`src/rtl/mem_cmd_arbiter_if.sv`:
```
// Requester and memory-bus signal bundle for the round-robin memory command arbiter.
// The arbiter uses the slave modport; requesters and the memory model use the master side.
interface mem_cmd_arbiter_if #(
  parameter int NREQ = 4,
  parameter int AW   = 8,
  parameter int DW   = 8
);
  logic [NREQ-1:0]    req;
  logic [NREQ-1:0]    req_we;
  logic [NREQ*AW-1:0] req_addr;
  logic [NREQ*DW-1:0] req_wdata;
  logic [NREQ-1:0]    gnt;
  logic [NREQ-1:0]    done;
  logic [DW-1:0]      rd_data;
  logic               busy;
  logic [2:0]         cmd;
  logic [AW-1:0]      mem_addr;
  logic [DW-1:0]      mem_wdata;
  logic [DW-1:0]      mem_rdata;

  modport master (
    output req, req_we, req_addr, req_wdata, mem_rdata,
    input  gnt, done, rd_data, busy, cmd, mem_addr, mem_wdata
  );

  modport slave (
    input  req, req_we, req_addr, req_wdata, mem_rdata,
    output gnt, done, rd_data, busy, cmd, mem_addr, mem_wdata
  );
endinterface

```
`src/rtl/mem_cmd_arbiter.sv`:
```
// Round-robin arbiter sequencing one two-phase write/read command at a time on a shared memory bus.
// Latency: gnt + first command 1 cycle after IDLE sample, done 3 cycles after; requests wait while busy.
module mem_cmd_arbiter #(
  parameter int NREQ = 4,
  parameter int AW   = 8,
  parameter int DW   = 8
) (
  input  logic             clk,
  input  logic             rst,
  mem_cmd_arbiter_if.slave bus
);
  localparam int IW = (NREQ > 1) ? $clog2(NREQ) : 1;

  localparam logic [2:0] CMD_NOP = 3'b111;
  localparam logic [2:0] CMD_WR1 = 3'b011;
  localparam logic [2:0] CMD_WR2 = 3'b101;
  localparam logic [2:0] CMD_RD1 = 3'b110;

  typedef enum logic [2:0] {S_IDLE, S_WR1, S_WR2, S_RD1, S_RD2} state_t;

  state_t          r_state;
  logic [IW-1:0]   r_ptr;
  logic [IW-1:0]   r_idx;
  logic [2:0]      r_cmd;
  logic [NREQ-1:0] r_gnt;
  logic [NREQ-1:0] r_done;
  logic            r_busy;
  logic [AW-1:0]   r_mem_addr;
  logic [DW-1:0]   r_mem_wdata;
  logic [DW-1:0]   r_rd_data;

  state_t          w_state_nxt;
  logic            w_any;
  logic            w_accept;
  logic [IW-1:0]   w_sel;
  logic [IW-1:0]   w_cand;
  logic [IW-1:0]   w_idx_nxt;
  logic [2:0]      w_cmd_nxt;
  logic [NREQ-1:0] w_gnt_nxt;
  logic [NREQ-1:0] w_done_nxt;

  always_comb begin
    w_any       = |bus.req;
    w_sel       = r_ptr;
    w_cand      = '0;
    w_state_nxt = r_state;
    w_cmd_nxt   = CMD_NOP;
    // Walk from farthest to nearest so the first set bit after ptr wins.
    for (int k = NREQ; k >= 1; k--) begin
      w_cand = IW'((int'(r_ptr) + k) % NREQ);
      if (bus.req[w_cand]) w_sel = w_cand;
    end
    w_accept = (r_state == S_IDLE) && w_any;
    case (r_state)
      S_IDLE:  if (w_any) w_state_nxt = bus.req_we[w_sel] ? S_WR1 : S_RD1;
      S_WR1:   w_state_nxt = S_WR2;
      S_WR2:   w_state_nxt = S_IDLE;
      S_RD1:   w_state_nxt = S_RD2;
      S_RD2:   w_state_nxt = S_IDLE;
      default: w_state_nxt = S_IDLE;
    endcase
    case (w_state_nxt)
      S_WR1:   w_cmd_nxt = CMD_WR1;
      S_WR2:   w_cmd_nxt = CMD_WR2;
      S_RD1:   w_cmd_nxt = CMD_RD1;
      default: w_cmd_nxt = CMD_NOP;
    endcase
    w_idx_nxt  = w_accept ? w_sel : r_idx;
    w_gnt_nxt  = ((w_state_nxt == S_WR1) || (w_state_nxt == S_RD1)) ?
                 (NREQ'(1) << w_idx_nxt) : '0;
    w_done_nxt = ((r_state == S_WR2) || (r_state == S_RD2)) ?
                 (NREQ'(1) << r_idx) : '0;
  end

  always_ff @(posedge clk) begin
    if (rst) begin
      r_state     <= S_IDLE;
      r_ptr       <= IW'(NREQ - 1);
      r_idx       <= '0;
      r_cmd       <= CMD_NOP;
      r_gnt       <= '0;
      r_done      <= '0;
      r_busy      <= 1'b0;
      r_mem_addr  <= '0;
      r_mem_wdata <= '0;
      r_rd_data   <= '0;
    end else begin
      r_state <= w_state_nxt;
      r_cmd   <= w_cmd_nxt;
      r_gnt   <= w_gnt_nxt;
      r_done  <= w_done_nxt;
      r_busy  <= (w_state_nxt != S_IDLE);
      if (w_accept) begin
        r_idx      <= w_sel;
        r_ptr      <= w_sel;
        r_mem_addr <= bus.req_addr[w_sel*AW +: AW];
        if (bus.req_we[w_sel]) r_mem_wdata <= bus.req_wdata[w_sel*DW +: DW];
      end
      if (r_state == S_RD2) r_rd_data <= bus.mem_rdata;
    end
  end

  assign bus.cmd       = r_cmd;
  assign bus.gnt       = r_gnt;
  assign bus.done      = r_done;
  assign bus.busy      = r_busy;
  assign bus.mem_addr  = r_mem_addr;
  assign bus.mem_wdata = r_mem_wdata;
  assign bus.rd_data   = r_rd_data;
endmodule

```
`src/flat_wrapper.sv`:
```
// flat-port wrapper written by rule: the top's interface ports become plain ports
module mem_cmd_arbiter_flat 
#(
  parameter int NREQ = 4,
  parameter int AW   = 8,
  parameter int DW   = 8
)
  (clk, rst, bus_req, bus_req_we, bus_req_addr, bus_req_wdata, bus_mem_rdata, bus_gnt, bus_done, bus_rd_data, bus_busy, bus_cmd, bus_mem_addr, bus_mem_wdata);
  mem_cmd_arbiter_if #(.NREQ(NREQ), .AW(AW), .DW(DW)) bus_i ();
  input  logic clk;
  input  logic rst;
  input wire logic [$bits(bus_i.req)-1:0] bus_req;
  input wire logic [$bits(bus_i.req_we)-1:0] bus_req_we;
  input wire logic [$bits(bus_i.req_addr)-1:0] bus_req_addr;
  input wire logic [$bits(bus_i.req_wdata)-1:0] bus_req_wdata;
  input wire logic [$bits(bus_i.mem_rdata)-1:0] bus_mem_rdata;
  output wire logic [$bits(bus_i.gnt)-1:0] bus_gnt;
  output wire logic [$bits(bus_i.done)-1:0] bus_done;
  output wire logic [$bits(bus_i.rd_data)-1:0] bus_rd_data;
  output wire logic [$bits(bus_i.busy)-1:0] bus_busy;
  output wire logic [$bits(bus_i.cmd)-1:0] bus_cmd;
  output wire logic [$bits(bus_i.mem_addr)-1:0] bus_mem_addr;
  output wire logic [$bits(bus_i.mem_wdata)-1:0] bus_mem_wdata;
  assign bus_i.req = bus_req;
  assign bus_i.req_we = bus_req_we;
  assign bus_i.req_addr = bus_req_addr;
  assign bus_i.req_wdata = bus_req_wdata;
  assign bus_i.mem_rdata = bus_mem_rdata;
  assign bus_gnt = bus_i.gnt;
  assign bus_done = bus_i.done;
  assign bus_rd_data = bus_i.rd_data;
  assign bus_busy = bus_i.busy;
  assign bus_cmd = bus_i.cmd;
  assign bus_mem_addr = bus_i.mem_addr;
  assign bus_mem_wdata = bus_i.mem_wdata;
  mem_cmd_arbiter #(.NREQ(NREQ), .AW(AW), .DW(DW)) u_core (.clk(clk), .rst(rst), .bus(bus_i));
endmodule
```
`config.mk`:
```
export PLATFORM = asap7
export DESIGN_NAME = mem_cmd_arbiter_flat
export DESIGN_NICKNAME = d
export VERILOG_FILES = /design/src/rtl/mem_cmd_arbiter_if.sv /design/src/rtl/mem_cmd_arbiter.sv /design/src/flat_wrapper.sv
export SDC_FILE = /design/constraint.sdc
export NUM_CORES = 1
export LEC_CHECK = 0
export BUFFER_PORTS_ARGS = -buffer_cell BUFx2_ASAP7_75t_R
export CAP_MARGIN = 0
export CORE_MARGIN = 1.5
export CORE_UTILIZATION = 30
export CORNER = BC
export DETAILED_ROUTE_END_ITERATION = 8
export PLACE_DENSITY = 0.57
export SYNTH_ARGS = -nofsm -noshare
export SYNTH_HDL_FRONTEND = slang
export SYNTH_SLANG_ARGS = --single-unit
```
`constraint.sdc`:
```
# times in ps, capacitances in fF
create_clock -name clk -period 250 [get_ports clk]
set_input_delay 50 -clock clk [delete_from_list [all_inputs] [get_ports clk]]
set_output_delay 50 -clock clk [all_outputs]
set_load 2 [all_outputs]
```
; ---- Yosys cells after proc, flatten, opt, wreduce, memory -nomap -nowiden
; Cells that the tools add are included.
[op_classes]
addsub = 4
n_lt_le_gt_ge = 5
n_eq_ne = 7
shift = 4
n_mux = 19
bitwise_logic = 2
n_reduce_logical = 9
[op_table]
columns = op, n
row1 = $shiftx A32 B6 Y8, 2
row2 = $pmux W3 S3, 2
row3 = $lt A2 B3 Y1 const B, 5
row4 = $eq A3 B2 Y1 const B, 4
row5 = $mux W2, 6
row6 = $bmux W1 S2, 5
row7 = $shl A1 B2 Y4 const A, 2
row8 = $eq A3 B1 Y1 const B, 2
row9 = $mux W1, 5
row10 = $add A2 B1 Y2 const B, 2
row11 = $add A2 B2 Y2 const B, 2
row12 = $reduce_or A2 Y1, 2
row13 = $reduce_or A4 Y1, 1
row14 = $eq A3 B3 Y1 const B, 1
row15 = $logic_not A3 Y1, 1
row16 = $mux W3, 1
row17 = $reduce_bool A3 Y1, 1
row18 = $logic_or A1 B1 Y1, 2
row19 = $not A1 Y1, 2
row20 = $reduce_and A2 Y1, 1
row21 = $logic_and A1 B1 Y1, 1
[totals]
regBits = 43
input_bits = 82
output_inout_bits = 36

; ---- Logic depth before layout (Yosys ltp)
; Gate-level depths: netlist of run 1.
[logic_depth]
depth_word = 16
mapped_depth = 9

; ---- Least setup slack after synthesis of run 1
; Ideal clock, no wire load.
[synth_timing]
kind = reg2reg
from = register u_core.r_ptr[0]
to = register u_core.r_mem_wdata[0] (netlist: u_core.bus.mem_wdata[0])
setup_time_ps = 15.2
arrival_time_ps = 201.3
required_time_ps = 234.8
setup_slack_ps = 33.4
path_stages_with_launch = 9
n_path_buf = 2
path_cell_list = DFFHQNx1 -> INVx1 -> AO22x1 -> AOI221x1 -> BUFx6f -> OA211x2 -> BUFx6f -> AOI21x1 -> OA211x2
[synth_via]
elab_chain_cells = 10
elab_cells_between_ends = 20
cone_classes = add/sub: 4 / shift: 1 / mux: 14 / reduce/logical: 1
[synth_lines]
columns = element, line
row1 = start: declaration, mem_cmd_arbiter.sv:22  ; logic [IW-1:0] r_ptr;
row2 = start signal: assignment, mem_cmd_arbiter.sv:78  ; r_ptr <= IW'(NREQ - 1);
row3 = start signal: assignment, mem_cmd_arbiter.sv:95  ; r_ptr <= w_sel;
row4 = $add A2 B1 Y2, mem_cmd_arbiter.sv:50  ; w_cand = IW'((int'(r_ptr) + k) % NREQ);
row5 = $bmux W1 S2, mem_cmd_arbiter.sv:51  ; if (bus.req[w_cand]) w_sel = w_cand;
row6 = $mux W1 (not written as such), mem_cmd_arbiter.sv:51
row7 = $mux W2 (3 in a row), mem_cmd_arbiter.sv:51
row8 = $mux W2 (*), mem_cmd_arbiter.sv:51
row9 = "parallel branches: the longest is 3 deep, another holds $shiftx A32 B6 Y8", n/a
row10 = end signal: assignment, mem_cmd_arbiter.sv:97  ; if (bus.req_we[w_sel]) r_mem_wdata <= bus.req_wdata[w_sel*DW +: DW];
row11 = end: declaration, mem_cmd_arbiter.sv:29  ; logic [DW-1:0] r_mem_wdata;
; Every way passes the cells marked *. The select of a mux whose other input is x is not followed.
; A chain may end at the register's enable or synchronous reset.

; ---- Worst setup path in the final report of run 1
[layout_timing]
from = register u_core.r_ptr[1]
to = register u_core.r_mem_addr[0] (netlist: u_core.bus.mem_addr[0])
[layout_via]
elab_chain_cells = 8
elab_cells_between_ends = 17
cone_classes = add/sub: 4 / shift: 1 / mux: 12
[layout_lines]
columns = element, line
row1 = $add A2 B1 Y2, mem_cmd_arbiter.sv:50
row2 = $bmux W1 S2, mem_cmd_arbiter.sv:51
row3 = $mux W1 (not written as such), mem_cmd_arbiter.sv:51
row4 = $mux W2 (3 in a row), mem_cmd_arbiter.sv:51
row5 = $mux W2 (*), mem_cmd_arbiter.sv:51
row6 = $shiftx A32 B6 Y8 (*), mem_cmd_arbiter.sv:96  ; r_mem_addr <= bus.req_addr[w_sel*AW +: AW];
row7 = end signal: assignment, mem_cmd_arbiter.sv:96
row8 = end: declaration, mem_cmd_arbiter.sv:28  ; logic [AW-1:0] r_mem_addr;
; Every way passes the cells marked *; elsewhere a longest branch is shown, timed or not. The select of a mux whose other input is x is not followed.

==> flow_summary.yaml, run 1 <==
outcome:
  status: "completed"
clock_tree:
  ctsResizeCount: 0
  clockBufferDepth: 2
  cts_tree: "built"
  ctsHoldBuffers: 0
  clock-root-buffer: "BUFx4"
  path_clk_slew_ps: 21
  cts_setup_buffers: 0
  h-tree-depth: 2
  cts-buffers-inserted: 5
  cts.sinks: 43
  clock_latency_ps: 44
yosys:
  postSynth.asyncResetShare_pct: 0
  synth_commonest_cells: "46 x INVx1, 43 x DFFHQNx1, 39 x AND3x1, 26 x AOI21x1, 26 x OA211x2"
  ys_types: 28
  synth_area_leader_cell: "DFFHQNx1"
  ys_warn_count: 1
  ys_seq_elements: 43
  yosysMostFrequentCell: "INVx1"
  synth_flop_cell: "DFFHQNx1"
  synth_area_per_cell_um2: 0.126
  synthTopCellsByArea: "DFFHQNx1 32%, AND3x1 8.8%, AOI21x1 7.8%"
  synth_nets: 390
  syn_area_um2: 38.7
  synth_top_area_share_pct: 32.4
  seq_area_frac_synth_pct: 32.4
  syn_inst: 308
finish:
  post-route-cell-area_um2: 49.5
  layout.nets: 498
  drive_above_1_share_pct: 45.1
  n_antenna_cell: 0
  area_delta_synth_final_pct: 28.0
  fillCellCount: 682
worst_hold_path:
  worstHoldStart: "rst"
  whs_path_depth: 2
  hold_path_class: "in -> reg"
  min_to: "u_core.r_state[1]$_SDFF_PP0_"
placed_design:
  place_congestion: 0.536
  pre_cts_ws_ps: 15.0
  placement.cell_area_um2: 48.4
  dpl.hpwl_um: 812
  portBuffers: 117
flow_run:
  max_cap_viol_count: 0
global_routing:
  grt_pass1_wl_um: 1520
  grt_usage_pct: 5.63
  overflow: 0
  grt_pass1_vias: 3070
  grt_max_degree: 31
timing:
  relSlewSlack_pct: 69.0
  setup_tns_ps: 0
  max_freq_mhz: 4440
  rsz0062_at_grt: "no"
  report.final.slew_viol_count: 0
  worstMarginPinSlew_ps: 99.1
  fin_crit_sh_pct: 90.1
  skew_ps: 3.16
  hold_slack_ps: 14.5
  setup_viol_count_final: 0
  setup_ws_ps: 24.8
  hold_viol: 0
  period_minus_slack_ps: 225
worst_setup_path:
  worstPathMaxFanout: 30
  endpoint_kind: "flop"
  cpMaxStageDelayCell: "DFFHQNx1"
  arrival_ps: 263
  crit_chain: "NAND2x1 -> OA21x2 -> BUFx3 -> AND3x1 -> AOI211x1 -> AOI21x1 -> OA211x2"
  worstPathRequired_ps: 288
  slowest_delay_ps: 57
  r2r_slack_ps: 25
  critPathLaunchType: "flop"
  critPathKind: "reg -> reg"
  rr_startpoint: "u_core.r_ptr[1]$_SDFFE_PP1P_"
  critPathLaunch: "u_core.r_ptr[1]$_SDFFE_PP1P_"
  reg2reg_depth: 7
  worstReg2RegEnd: "u_core.bus.mem_addr[0]$_SDFFE_PP0P_"
detailed_routing:
  finalWirelength_um: 982
  m3WireLength_um: 389
  vias: 3181
  firstDrtPassIters: 4
  routed_via_density: 6.37
  routed-wl-m4_um: 101
  wl_per_cell_um: 1.97
  wl_m2_um: 387
  drt_iter0_drc: 76
  drtAntennaViolNets: 0
  drc_errors: 0
floorplan:
  dieArea_um2: 206
  initial_utilization_pct: 30.8
  ios: 118
  dieHeight_um: 14.4
  num_rows: 41
  die_w_um: 14.4
  core_area_um2: 126
power:
  cellLeakagePower_nw: 27.6
  ir_drop_mv: 6.46
  pwr_density_cell_nw_per_um2: 25800
  power_w: 0.00128
## through the flow
| stage | instances | utilization (%) |
|---|---|---|
| CTS | 499 | 39.5 |
| floorplan | 308 | - |
| detailed placement | 491 | 38.5 |
| global route | 499 | 39.5 |
| finish | 499 | 39.5 |
| global placement | 491 | 38.5 |
## area by class of cell
| class | instances | area, um^2 | area share, % |
|---|---|---|---|
| clock buffers | 6 | 0.948 | 1.91 |
| clock inverters | 2 | 0.204 | 0.412 |
| inverters | 47 | 2.07 | 4.18 |
| multi-input cells | 190 | 21.6 | 43.5 |
| flip-flops and latches | 43 | 12.5 | 25.3 |
| well taps | 82 | 2.39 | 4.83 |
| repair buffers | 129 | 9.81 | 19.8 |
## flip-flops by register name, indices dropped and copies added (netlist names)
| name | flops |
|---|---|
| u_core.bus.gnt | 4 |
| u_core.r_idx | 2 |
| u_core.bus.rd_data | 8 |
| u_core.bus.busy | 1 |
| u_core.bus.done | 4 |
| u_core.r_ptr | 2 |
| u_core.bus.mem_wdata | 8 |
| u_core.r_state | 3 |
| u_core.bus.cmd | 3 |
| u_core.bus.mem_addr | 8 |
## where the power goes
| part | internal, W | total (W) | leakage (nW) | switching, W |
|---|---|---|---|---|
| registers | 0.000365 | 0.000396 | 6.83 | 0.0000310 |
| clock network | 0.000108 | 0.000209 | 1.00 | 0.000101 |
| logic | 0.000315 | 0.000673 | 19.8 | 0.000358 |
## worst max-delay path: cells and delay by family (launching register included)
family                 cells  cell delay, ps
flip-flops                 1              57
AO/OA/AOI/OAI              4              71
buffers and inverters      1              32
AND/OR/NAND/NOR            2              46
## cells in the final DEF (no fill, tap or decap), types with 3 or more instances in the layout
cell type / n
BUFx2: 117
INVx1: 46
DFFHQNx1: 43
AND3x1: 39
AOI21x1: 26
OA211x2: 26
AO21x1: 21
AOI211x1: 17
NAND2x1: 13
OAI21x1: 11
AO211x2: 8
BUFx3: 8
AND2x2: 7
OR3x1: 5
BUFx4: 5
BUFx6f: 4
OR2x2: 3
OA21x2: 3
## how the worst max path moves through the flow
stage | to | depth (start not counted)
floorplan | u_core.bus.mem_wdata[0]$_SDFFE_PP0P_ | 8
global placement | u_core.bus.mem_wdata[0]$_SDFFE_PP0P_ | 8
finish | u_core.bus.mem_addr[0]$_SDFFE_PP0P_ | 7
global route | u_core.bus.mem_wdata[0]$_SDFFE_PP0P_ | 7
CTS | u_core.bus.mem_wdata[0]$_SDFFE_PP0P_ | 7
detailed placement | u_core.bus.mem_wdata[0]$_SDFFE_PP0P_ | 8
## metal layers
metal	track usage, %	vias up	part of all wire [%]
M7	0	-	0
M6	0	0	0
M5	3.58	0	10
M4	3.22	78	10
M3	9.31	178	40
M2	12.0	1639	39
M1	-	1286	-
## kinds of logic (layout without fill, tap and decap cells)
family          Yosys count  in the layout  synth area share (%)
xor+xnor                  1              1                 0.415
simple gates             73             73                  16.8
flops                    43             43                  32.4
buf+inv                  75            184                  11.8
compound gates          116            116                  38.6
Power figures use the tool's default switching activity.
==> run 2: changes to the inputs <==
- CELL_PAD_IN_SITES_DETAIL_PLACEMENT: not set -> 0
- CELL_PAD_IN_SITES_GLOBAL_PLACEMENT: not set -> 1
- CORE_UTILIZATION: 30 -> 38
- PLACE_DENSITY: 0.57 -> 0.85
==> run 2 against run 1 <==
Net effect:
- sequential power is essentially flat
- clock power shrank 27%
- register-to-register slack lost 4 ps
- sequential cell count is the same
- utilization grew 11 points
- die area shrank 17%
- sequential share of layout area grew 0.27 points
- highest routed layer unchanged
==> flow_summary.yaml, run 2 (synthesized netlist as in run 1, its figures left out) <==
outcome:
  status: "completed"
finish:
  final_cells: 490
  layout_common_cells: "122 x BUFx2, 46 x INVx1, 43 x DFFHQNx1"
  drive_above_1_share_pct: 45.2
  final_util_pct: 50.2
  final_common_cell: "BUFx2"
  n_antenna_cell: 0
  area_delta_synth_final_pct: 26.7
  layout.nets: 499
timing:
  period_minus_slack_ps: 229
  max_freq_mhz: 4360
  worstMarginPinSlew_ps: 99.8
  skew_ps: 3.94
  relSlewSlack_pct: 68.8
  setup_viol_count_final: 0
  report.final.slew_viol_count: 0
  fin_crit_sh_pct: 91.7
  setup_tns_ps: 0
  rsz0062_at_grt: "no"
  hold_viol: 0
power:
  ir_drop_mv: 7.63
  pwr_density_cell_nw_per_um2: 25100
  cellLeakagePower_nw: 27.3
worst_setup_path:
  critPathLaunchType: "flop"
  r2r_slack_ps: 21
  cpMaxStageDelayCell: "DFFHQNx1"
  rr_startpoint: "u_core.r_ptr[1]$_SDFFE_PP1P_"
  endpoint_kind: "flop"
  worstReg2RegEnd: "u_core.bus.mem_addr[2]$_SDFFE_PP0P_"
  arrival_ps: 262
  critPathLaunch: "u_core.r_ptr[1]$_SDFFE_PP1P_"
  critPathKind: "reg -> reg"
  slowest_delay_ps: 59
  reg2reg_depth: 7
  crit_chain: "NAND2x1 -> OA21x2 -> BUFx3 -> AND3x1 -> AOI211x1 -> AOI21x1 -> OA211x2"
  worstPathRequired_ps: 283
  worstPathMaxFanout: 32
detailed_routing:
  wl_m2_um: 350
  drtAntennaViolNets: 0
  routed_via_density: 6.33
  vias: 3100
  drt_iter0_drc: 72
  finalWirelength_um: 938
  drc_errors: 0
  firstDrtPassIters: 4
  top_layer: "M5"
  wl_per_cell_um: 1.91
  m3WireLength_um: 364
  routed-wl-m4_um: 143
clock_tree:
  ctsHoldBuffers: 0
  clock-root-buffer: "BUFx2"
  cts-buffers-inserted: 5
  cts_tree: "built"
  ctsResizeCount: 0
  h-tree-depth: 2
  cts_setup_buffers: 0
  path_clk_slew_ps: 31
  clockBufferDepth: 2
  cts.sinks: 43
  clock_latency_ps: 41
floorplan:
  initial_utilization_pct: 39.6
  core_area_um2: 97.6
  num_rows: 36
  die_w_um: 13.1
  dieHeight_um: 13.1
  ios: 118
  dieArea_um2: 171
global_routing:
  overflow: 0
  grt_pass1_vias: 3026
  grt_usage_pct: 6.63
  grt_pass1_wl_um: 1460
  grt_max_degree: 33
placed_design:
  placed_cells: 482
  place_congestion: 0.522
  dpl.hpwl_um: 782
  portBuffers: 117
worst_hold_path:
  min_to: "u_core.r_state[1]$_SDFF_PP0_"
  whs_path_depth: 2
  hold_path_class: "in -> reg"
  worstHoldStart: "rst"
flow_run:
  max_cap_viol_count: 0
==> run 2: changes by cell type in the layout (fill, tap and decap cells not counted) <==
| cell | delta |
|---|---|
| BUFx24 | -1 |
| BUFx6f | +1 |
| BUFx2 | +5 |
| INVx5 | -1 |
| INVx3 | +1 |
| BUFx12 | +1 |
| BUFx4 | -5 |
==> run 2: worst max-delay path: cells and delay by family (launching register included) <==
| kind | cells | cell delay, ps |
|---|---|---|
| AO/OA/AOI/OAI | 4 | 72 |
| AND/OR/NAND/NOR | 2 | 46 |
| buffers and inverters | 1 | 33 |
| flip-flops | 1 | 59 |
==> run 2: cell type report <==
class	count	area (um^2)
Clock buffer	6	0.598
Clock inverter	2	0.175
Fill cell	552	48.6
Inverter	47	2.07
Multi-Input combinational cell	190	21.6
Sequential cell	43	12.5
Tap cell	72	2.10
Timing Repair Buffer	130	9.96
==> run 2: worst max path at each step <==
stage                                                end  slack [ps]  depth (start not counted)
floorplan           u_core.bus.mem_wdata[0]$_SDFFE_PP0P_          33                          8
global placement    u_core.bus.mem_wdata[5]$_SDFFE_PP0P_          17                          8
global route         u_core.bus.mem_addr[2]$_SDFFE_PP0P_          13                          7
CTS                 u_core.bus.mem_wdata[5]$_SDFFE_PP0P_          25                          7
detailed placement  u_core.bus.mem_wdata[5]$_SDFFE_PP0P_          16                          8
finish               u_core.bus.mem_addr[2]$_SDFFE_PP0P_          21                          7
==> run 2: layer usage <==
layer  up-vias  GRT usage, %
M7           -             0
M6           0             0
M5           0          3.10
M4          67          4.67
M3         196          10.9
M2        1549          14.4
M1        1288             -
==> run 2: stage by stage <==
step | power [W] | setup slack, ps | cell area [um^2] | hold slack [ps]
after CTS | 0.00124 | 24.8 | 49.0 | 16.3
after floorplan | 0.000967 | 33.4 | 38.7 | 39.5
final | 0.00123 | 20.8 | 49.0 | 17.1
after detailed placement | 0.00109 | 16.2 | 48.2 | 41.1
after global routing | 0.00128 | 13.0 | 49.0 | 15.5
after global placement | 0.00109 | 17.3 | 48.2 | 40.5
==> run 2: power breakdown <==
part / switching (W) / internal (W) / total (W)
clock network: 0.0000921 / 0.0000605 / 0.000153
logic: 0.000359 / 0.000319 / 0.000678
registers: 0.0000335 / 0.000365 / 0.000399
total: 0.000485 / 0.000745 / 0.00123
==> run 3: changes to the inputs <==
- CORE_UTILIZATION: 38 -> 34
- PLACE_DENSITY: 0.85 -> 0.81
- clock period: 250 -> 190 ps (I/O delays scaled with it)
==> run 3 against run 2 <==
Net effect:
- the flow now finishes with violations (negative setup slack)
- non-clock buffer count rose by 31
- design area up 9.1%
- critical endpoint is now u_core.bus.mem_wdata[6]$_SDFFE_PP0P_
- via count up 6.3%
- sequential share of layout area down 2.1 points
- count of clock-buffer cells in the layout is 1 higher
- maximum frequency rose by 8.0%
==> flow_summary.yaml, run 3 (synthesized netlist as in run 1, its figures left out) <==
worst_setup_path:
  worstPathMaxFanout: 6
  arrival_ps: 249
  endpoint_kind: "flop"
  critPathLaunchType: "flop"
  worstPathRequired_ps: 226
  critPathKind: "reg -> reg"
flow_run:
  max_cap_viol_count: 0
finish:
  layout.nets: 530
  post-route-cell-area_um2: 53.5
  final_common_cell: "BUFx2"
  layout_common_cells: "117 x BUFx2, 46 x INVx1, 41 x DFFHQNx1"
  area_delta_synth_final_pct: 38.2
  n_antenna_cell: 0
  drive_above_1_share_pct: 49.7
detailed_routing:
  drt_iter0_drc: 46
  routed-wl-m4_um: 106
  m3WireLength_um: 421
  finalWirelength_um: 992
  drc_errors: 0
  vias: 3294
  firstDrtPassIters: 3
  drtAntennaViolNets: 0
  top_layer: "M5"
  routed_via_density: 6.25
  wl_m2_um: 361
  wl_per_cell_um: 1.88
timing:
  setup_ws_ps: -22.3
  worstMarginPinSlew_ps: 45.5
  hold_slack_ps: 2.93
  relSlewSlack_pct: 85.8
  period_minus_slack_ps: 212
  skew_ps: 2.45
  max_freq_mhz: 4710
  setup_tns_ps: -365
  hold_viol: 0
  rsz0062_at_grt: "yes"
  setup_viol_count_final: 24
  report.final.slew_viol_count: 0
  fin_crit_sh_pct: 112
floorplan:
  die_w_um: 13.7
  num_rows: 39
  core_area_um2: 112
  dieHeight_um: 13.7
  initial_utilization_pct: 34.5
  dieArea_um2: 187
  ios: 118
power:
  ir_drop_mv: 11.8
  pwr_density_cell_nw_per_um2: 35200
  power_w: 0.00188
  cellLeakagePower_nw: 32.0
global_routing:
  overflow: 0
  grt_pass1_wl_um: 1510
  grt_usage_pct: 6.34
  grt_pass1_vias: 3271
  grt_max_degree: 32
placed_design:
  place_congestion: 0.551
  portBuffers: 117
  placement.cell_area_um2: 50.8
  pre_cts_ws_ps: -32.2
  dpl.hpwl_um: 831
clock_tree:
  h-tree-depth: 2
  cts-buffers-inserted: 5
  clockBufferDepth: 2
  path_clk_slew_ps: 21
  cts_tree: "built"
  clock-root-buffer: "BUFx4"
  cts.sinks: 43
  clock_latency_ps: 43
  ctsHoldBuffers: 0
worst_hold_path:
  hold_path_class: "in -> reg"
outcome:
  status: "finished with violations"
  failed_checks: "negative setup slack"
## run 3: changes by cell type in the layout (fill, tap and decap cells not counted), sizes merged
cell / change
BUF: +32
INV: -1
## run 3: layer usage
metal | vias to the layer above | GRT usage, %
M6 | 0 | 0
M1 | 1350 | -
M4 | 84 | 2.85
M5 | 0 | 3.52
M2 | 1675 | 13.5
M7 | - | 0
M3 | 185 | 11.5
## run 3: final timing paths
check	slack, ps	startpoint	endpoint	cells past startpoint
max	-22	u_core.r_ptr[1]$_SDFFE_PP1P_	u_core.bus.mem_wdata[6]$_SDFFE_PP0P_	8
min	3	rst	u_core.r_state[1]$_SDFF_PP0_	2
max reg2reg	-22	u_core.r_ptr[1]$_SDFFE_PP1P_	u_core.bus.mem_wdata[6]$_SDFFE_PP0P_	8
min reg2reg	41	u_core.r_idx[1]$_SDFF_PP0_	u_core.bus.done[1]$_SDFF_PP0_	1
## run 3: power breakdown
| group | leakage, nW | switching, W | internal (W) |
|---|---|---|---|
| logic | 23.7 | 0.000508 | 0.000521 |
| registers | 6.88 | 0.0000341 | 0.000481 |
| clock network | 1.39 | 0.000131 | 0.000208 |
| total | 32.0 | 0.000673 | 0.00121 |
## run 3: per-stage QoR
stage                     std cells  utilization (%)
final                           527             47.7
after global routing            527             47.7
after CTS                       527             47.7
after detailed placement        511             45.3
after global placement          511             45.3
after floorplan                 308                -
## run 3: critical path: stages (launching register included)
cell and delay (ps):
DFFHQNx2 51, BUFx3 18, NAND2x1 10, OA21x2 24, AND3x1 23, OA211x2 25, BUFx6f 16, AO211x2 17
OA211x2 19
## run 3: cell type report
cell class / instances / area [um^2]
flip-flops and latches: 43 / 12.6
well taps: 78 / 2.27
multi-input cells: 190 / 21.8
repair buffers: 161 / 13.3
fillers: 600 / 58.6
clock buffers: 7 / 1.39
clock inverters: 1 / 0.117
inverters: 47 / 2.07
## run 3: repair_timing
item / CTS / global route
pin swaps: 11 / 10
gates resized for setup: 8 / 1
setup buffers: 6 / 1
cloned: 2 / 0
setup endpoints to repair: 23 / 26
